[config.mk]
export PLATFORM = asap7
export DESIGN_NAME = idli_stall_m
export DESIGN_NICKNAME = d
export VERILOG_FILES = /design/src/rtl/idli_stall_m.sv
export SDC_FILE = /design/constraint.sdc
export NUM_CORES = 1
export LEC_CHECK = 0
export ABC_AREA = 0
export BUFFER_PORTS_ARGS = -buffer_cell BUFx2_ASAP7_75t_R
export CAP_MARGIN = 25
export CORE_MARGIN = 1.2
export CORE_UTILIZATION = 45
export CORNER = BC
export CTS_BUF_LIST = BUFx4_ASAP7_75t_R BUFx8_ASAP7_75t_R
export DETAILED_ROUTE_END_ITERATION = 8
export HOLD_SLACK_MARGIN = 10.0
export PLACE_DENSITY = 0.66
export SKIP_CTS_REPAIR_TIMING = 1
export SLEW_MARGIN = 20
export SYNTH_ARGS = -nofsm -noshare
export SYNTH_HDL_FRONTEND = slang
export SYNTH_SLANG_ARGS = --single-unit
[constraint.sdc]
# times in ps, capacitances in fF
create_clock -name i_stall_gck -period 240 [get_ports i_stall_gck]
set_input_delay 12 -clock i_stall_gck [delete_from_list [all_inputs] [get_ports i_stall_gck]]
set_output_delay 12 -clock i_stall_gck [all_outputs]
set_load 5 [all_outputs]
[src/rtl/idli_stall_m.sv]
// idli core stall controller: per-channel resource checks gate the core clock,
// with cause capture, force-open override, consecutive-stall watchdog and stall counter.
module idli_stall_m #(
  parameter int unsigned CHANNELS = 4,
  parameter int unsigned CTR_W    = 2,
  parameter int unsigned TIMEOUT  = 200,
  parameter int unsigned CNT_W    = 16
) (
  input  logic                      i_stall_gck,
  input  logic                      i_stall_rst_n,
  input  logic                      i_stall_ex_vld,
  input  logic [CTR_W-1:0]          i_stall_ex_ctr,
  input  logic [CHANNELS-1:0]       i_stall_req,
  input  logic [CHANNELS*CTR_W-1:0] i_stall_sel,
  input  logic [CHANNELS-1:0]       i_stall_rdy,
  input  logic [CHANNELS-1:0]       i_stall_en,
  input  logic                      i_stall_force,
  input  logic                      i_stall_clr,
  output logic                      o_stall_gck,
  output logic                      o_stall_active,
  output logic [CHANNELS-1:0]       o_stall_cause,
  output logic                      o_stall_timeout,
  output logic [CNT_W-1:0]          o_stall_cycles
);

  localparam logic [15:0] RUN_MAX = 16'(TIMEOUT);

  logic [CHANNELS-1:0] w_stall;
  logic                w_stall_any;
  logic                w_stalled;
  logic [15:0]         w_run_inc;

  logic                r_gate;
  logic [CHANNELS-1:0] r_cause;
  logic [15:0]         r_run;
  logic                r_timeout;
  logic [CNT_W-1:0]    r_cycles;

  for (genvar c = 0; c < CHANNELS; c++) begin : g_ch
    assign w_stall[c] = i_stall_en[c] & i_stall_ex_vld &
                        (i_stall_ex_ctr == i_stall_sel[c*CTR_W +: CTR_W]) &
                        i_stall_req[c] & ~i_stall_rdy[c];
  end

  assign w_stall_any = (|w_stall) & ~i_stall_force;

  // Gate state moves only while the clock is low, so the AND gate cannot glitch.
  always_ff @(negedge i_stall_gck) begin
    if (!i_stall_rst_n) begin
      r_gate  <= 1'b1;
      r_cause <= '0;
    end else begin
      r_gate  <= ~w_stall_any;
      r_cause <= i_stall_force ? '0 : w_stall;
    end
  end

  assign w_stalled = ~r_gate;
  assign w_run_inc = r_run + 16'd1;

  always_ff @(posedge i_stall_gck) begin
    if (!i_stall_rst_n) begin
      r_run     <= '0;
      r_timeout <= 1'b0;
      r_cycles  <= '0;
    end else begin
      if (!w_stalled)
        r_run <= '0;
      else if (r_run != RUN_MAX)
        r_run <= w_run_inc;

      if (w_stalled && (w_run_inc == RUN_MAX))
        r_timeout <= 1'b1;
      else if (i_stall_clr)
        r_timeout <= 1'b0;

      if (i_stall_clr)
        r_cycles <= w_stalled ? CNT_W'(1) : '0;
      else if (w_stalled && !(&r_cycles))
        r_cycles <= r_cycles + CNT_W'(1);
    end
  end

  assign o_stall_gck     = i_stall_gck & r_gate;
  assign o_stall_active  = ~r_gate;
  assign o_stall_cause   = r_cause;
  assign o_stall_timeout = r_timeout;
  assign o_stall_cycles  = r_cycles;

endmodule
[After elaboration in Yosys (flattened, before gate mapping)]
Cells that the tools add are included.
Storage, ports and cells
  bits of input ports: 27
  register bits after elaboration: 38
  output and inout port bits: 23
Cells by class
  reductions and logical operators: 9
  $add $sub $neg: 2
  equality and inequality tests: 6
  bitwise operators: 26
  multiplexer cells: 5
Operators with widths (number)
  $add 16x1->16 const B: 2
  $mux 16: 2
  $and 1x1->1: 18
  $eq 16x8->1 const B: 1
  $ne 16x8->1 const B: 1
  $reduce_and 16->1: 1
  $eq 2x2->1: 4
  $not 1->1: 8
  $reduce_bool 2->1: 2
  $reduce_or 2->1: 2
  $reduce_or 4->1: 1
  $mux 1: 3
  $logic_and 1x1->1: 2
  $logic_not 1->1: 1

[Depth between registers and ports, before layout]
Gate-level depths: netlist of run 1.
  depth in word-level cells: 7
  depth in mapped cells: 7
  mapped depth without buffers: 6

==> results of run 1 <==
-- placed cells by master (no fill, tap or decap), types with 4 or more instances in the layout --
cell type / netlist / final
BUFx2: 4 / 50
DFFHQNx1: 33 / 33
INVx1: 32 / 31
AND3x1: 20 / 20
BUFx3: 2 / 18
XNOR2x2: 16 / 16
AND2x2: 14 / 13
OR4x1: 10 / 10
NAND2x1: 11 / 10
OR3x1: 9 / 9
BUFx4: 0 / 9
OAI21x1: 8 / 8
AND4x1: 7 / 7
OR5x1: 6 / 6
NOR2x1: 8 / 6
OA21x2: 6 / 6
OR2x2: 5 / 5
AND5x1: 5 / 5
NOR3x1: 4 / 4
DFFLQNx1: 5 / 4
-- sequential cells by signal, indices dropped and copies added (netlist names) --
| signal | flops |
|---|---|
| o_stall_cause | 4 |
| o_stall_cycles | 16 |
| o_stall_timeout | 1 |
| r_gate | 1 |
| r_run | 16 |
-- worst max-delay path, delay by kind of cell, from the launching register on --
| kind | cells | cell delay (ps) |
|---|---|---|
| buf+inv | 4 | 43 |
| flops | 1 | 51 |
| simple gates | 1 | 13 |
-- metal layers --
metal | track usage | vias up
M2 | 0.140 | 1125
M7 | 0 | -
M5 | 0.0211 | 0
M6 | 0 | 0
M4 | 0.0429 | 22
M1 | - | 914
M3 | 0.114 | 131
-- logic make-up after synthesis --
logic type | synth area share
and+or+nand+nor | 0.348
DFF | 0.386
buffers and inverters | 0.0650
AOI/OAI and AO/OA | 0.0996
xor gates and xnor gates | 0.101
-- final timing paths --
kind,endpoint,slack [ps],cells past startpoint
worst max-delay path,o_stall_gck,-60,5
worst min-delay path,r_run[2],13,5
worst max register to register,o_stall_cycles[3],-47,6
worst min register to register,o_stall_cycles[13],45,1
-- layout make-up --
type	count	area, sq um	share of cell area
Multi-Input combinational cell	146	16.2	0.435
Inverter	32	1.44	0.0387
Tap cell	58	1.69	0.0454
Sequential cell	38	11.1	0.298
Clock inverter	1	0.0583	0.00157
Clock buffer	11	1.24	0.0333
Timing Repair Buffer	70	5.51	0.148
-- metrics by stage --
step	cells	setup WS, ps	TNS, ps	hold WS (ps)	util
after floorplan	221	-60.7	-1077	28.7	-
after global placement	336	-40.5	-604	35.5	0.559
after detailed placement	336	-41.7	-613	35.8	0.559
after CTS	347	-69.5	-783	-26.4	0.578
after global routing	356	-64.4	-881	12.7	0.599
final	356	-60.0	-781	12.9	0.599
-- power by group --
part	internal, mW	leakage (nW)	switching (mW)
clock network	0.135	1.21	0.102
registers	0.238	6.25	0.000383
logic	0.0204	17.7	0.0130
==> results.ini, run 1 <==
[pwr]
peakVddDrop_v=0.00367
power_uw=509
power_density_nw_per_um2=13700
p_leak_nw=25.2

[logic_synthesis]
yosys_warnings=1
synthTopCellsByArea=DFFHQNx1, XNOR2x2, AND3x1
synth.most_common_cell=DFFHQNx1
post-synth-top-area-cell=DFFHQNx1
synth_cell_types=29
syn_inst=221
ys.flop_type=DFFHQNx1
avgSynthCellArea_sq_um=0.130
synth_nets=248
synth_commonest_cells=DFFHQNx1, INVx1, AND3x1
ys_ff_latch=38
yosysSeqAreaShare=0.386
synth_top_area_share=0.335
async_reset_ff_frac=0
syn-cell-area_sq_um=28.7

[floorplan]
initial_core_util=0.462
io-pin-count=50
rows=29
dieArea_sq_um=108
die_w_um=10.4
core_area_sq_um=62.2
die_h_um=10.4

[placed_design]
dp_hpwl_um=427
gp_congestion=0.573
place_area_sq_um=34.8
io_buffers=49

[sta]
rsz0062_at_grt=true
final_max_slew_viol_count=0
relSlewSlack=0.864
hold_viol_final=0
fin_ws_ps=-60.0
skew_ps=4.10
setup_viol=35
worstMarginPinSlew_ps=43.7

[layout]
final_area_sq_um=37.3
fillers=328
area_delta_synth_final_pct=29.8
n_antenna_cell=0
drive_above_1_share=0.466
final_nets=324

[global_routing]
grt_max_degree=17
grt_overflow=0
grt.total_usage=0.0647
grt_pass1_wl_um=922
grt_pass1_vias=2060

[run]
max_cap_violations=0

[clock_network]
clk_latency_ps=60
clk_pin_slew_ps=16
cts_tree=done

[route]
first_pass_iters=3
first_iter_violations=37
drt_wl_total_um=553
final_antenna_net_count=0
via_per_inst=6.16
wl_per_cell_um=1.55
top_layer=M5
vias=2192
wl_m3_um=247
m2_length_um=222
wl_m4_um=70
drc_errors=0

[worst_setup_path]
crit_required_ps=228
end_kind=primary output
cp.arrival_ps=288
cp_slowest_cell=DFFLQNx2
crit_type=register to primary output
reg2reg_from=r_gate
start_kind=register
crit_top_cell=BUFx6f
worstPathMaxFanout=2
setup.worst_path.start=r_gate
crit_chain=INVx4, BUFx6f, BUFx6f, AND2x4, BUFx6f
slowest_delay_ps=51

[worst_hold_path]
hp-class=input port to register
hp-start=i_stall_rst_n

[status]
violations=setup timing
status=finished with violations

No activity file was read; power rests on OpenSTA's default activity.
==> run 2: changes to the inputs <==
- CTS_BUF_LIST: BUFx4_ASAP7_75t_R BUFx8_ASAP7_75t_R -> BUFx8_ASAP7_75t_R BUFx16f_ASAP7_75t_R
==> run 2 against run 1 <==
Effect of this change:
- the run still ends with setup timing unresolved
- core utilization increased by 0.49 points
- count of clock-buffer cells in the layout decreased by 1
- via count unchanged
- worst setup slack improved by 7.1 ps
==> results.ini, run 2 (same netlist as run 1, synthesis figures left out) <==
[status]
violations=setup timing  ; unchanged
status=finished with violations  ; unchanged

[sta]
final_max_slew_viol_count=0  ; unchanged
fin_ws_ps=-52.9  ; was -60.0 ps
tns_ps=-692  ; was -781 ps
worstMarginPinSlew_ps=43.8  ; was 43.7 ps
hold_viol_final=0  ; unchanged
skew_ps=3.83  ; was 4.10 ps
rsz0062_at_grt=true  ; unchanged
hold_slack_ps=15.2  ; was 12.9 ps
setup_viol=35  ; unchanged
relSlewSlack=0.863  ; was 0.864

[layout]
final_nets=322  ; was 324
mostFrequentLayoutCell=BUFx2  ; unchanged
drive_above_1_share=0.456  ; was 0.466
utilization=0.604  ; was 0.599
final_cell_mix=BUFx2, DFFHQNx1, INVx1  ; unchanged
fin_cells=354  ; was 356
fillers=332  ; was 328
final_area_sq_um=37.6  ; was 37.3 sq um
n_antenna_cell=0  ; unchanged
area_delta_synth_final_pct=30.9  ; was 29.8%

[floorplan]
die_w_um=10.4  ; unchanged
core_area_sq_um=62.2  ; unchanged
initial_core_util=0.462  ; unchanged
io-pin-count=50  ; unchanged
rows=29  ; unchanged
dieArea_sq_um=108  ; unchanged
die_h_um=10.4  ; unchanged

[route]
final_antenna_net_count=0  ; unchanged
drt_wl_total_um=563  ; was 553 um
first_iter_violations=22  ; was 37
via_per_inst=6.19  ; was 6.16
wl_per_cell_um=1.59  ; was 1.55 um
first_pass_iters=2  ; was 3
m2_length_um=229  ; was 222 um
vias=2192  ; unchanged
wl_m4_um=68  ; was 70 um
wl_m3_um=251  ; was 247 um
drc_errors=0  ; unchanged

[pwr]
power_density_nw_per_um2=15400  ; was 13700 nW/um^2
p_leak_nw=25.5  ; was 25.2 nW
peakVddDrop_v=0.00443  ; was 0.00367 V

[worst_hold_path]
hp-class=input port to register  ; unchanged
hp-start=i_stall_clr  ; was i_stall_rst_n

[worst_setup_path]
cp_slowest_cell=DFFLQNx2  ; unchanged
slowest_delay_ps=49  ; was 51 ps
setup.worst_path.start=r_gate  ; unchanged
worstPathMaxFanout=2  ; unchanged
crit_required_ps=228  ; about the same
cpLargestDelayFamily=flip-flops  ; unchanged
crit_chain=INVx4, BUFx6f, BUFx6f, AND2x4, BUFx6f  ; unchanged
cp.arrival_ps=281  ; was 288 ps
path_buf_inv=4  ; unchanged
end_kind=primary output  ; unchanged
crit_type=register to primary output  ; unchanged
reg2reg_from=r_gate  ; unchanged
start_kind=register  ; unchanged
crit_top_cell=BUFx6f  ; unchanged

[clock_network]
cts_tree=done  ; unchanged
clk_pin_slew_ps=12  ; was 16 ps
clk_latency_ps=54  ; was 60 ps

[placed_design]
place_area_sq_um=34.8  ; unchanged
dp_hpwl_um=427  ; unchanged
gp_congestion=0.573  ; unchanged
numPlacedInstances=336  ; unchanged
io_buffers=49  ; unchanged

[global_routing]
grt.total_usage=0.0650  ; was 0.0647
grt_pass1_vias=2074  ; was 2060
grt_max_degree=17  ; unchanged
grt_overflow=0  ; unchanged
grt_pass1_wl_um=919  ; was 922 um

[run]
max_cap_violations=0  ; unchanged

-- run 2: changes by cell type in the layout (fill, tap and decap cells not counted) --
cell / change
BUFx8: +8
BUFx4: -9
NOR2x2: -1
INVx1: +1
NOR2x1: +1
BUFx3: -1
BUFx2: -1
-- run 2: report_power, final --
| group | switching [mW] | internal (mW) | leakage (nW) |
|---|---|---|---|
| Clock | 0.109 | 0.197 | 1.76 |
| Sequential | 0.000383 | 0.239 | 6.25 |
| Combinational | 0.0129 | 0.0199 | 17.5 |
| Total | 0.122 | 0.456 | 25.5 |
-- run 2: path summary, 6_finish.rpt --
kind / slack, ps / endpoint / cells after the start
setup / recovery: -53 / o_stall_gck / 5
hold / removal: 15 / o_stall_cycles[10] / 4
setup reg to reg: -46 / o_stall_cycles[3] / 6
hold reg to reg: 46 / o_stall_timeout / 2
-- run 2: metrics by stage --
stage | setup slack (ps) | total power [mW]
after floorplan | -60.7 | 0.283
after global routing | -55.9 | 0.591
after global placement | -40.5 | 0.302
after CTS | -61.7 | 0.561
final | -52.9 | 0.578
after detailed placement | -41.7 | 0.303
-- run 2: area by class of cell --
type	count	area, sq um	share of cell area
tap	58	1.69	0.0450
clock inverter	2	0.102	0.00272
clock buffer	10	1.72	0.0458
timing repair buffer	68	5.35	0.142
multi-input combinational	146	16.2	0.430
inverter	32	1.44	0.0384
sequential	38	11.1	0.295
-- run 2: tightest hold or removal path, delay by kind of cell --
kind	cells	cell delay (ps)
AO/OA/AOI/OAI	2	42
buffers and inverters	2	23
-- run 2: routing by layer --
| metal | global-route usage | share of wire | vias to the layer above |
|---|---|---|---|
| M1 | - | - | 910 |
| M5 | 0.0234 | 0.023 | 0 |
| M4 | 0.0448 | 0.12 | 20 |
| M3 | 0.115 | 0.45 | 127 |
| M7 | 0 | 0 | - |
| M6 | 0 | 0 | 0 |
| M2 | 0.137 | 0.41 | 1135 |
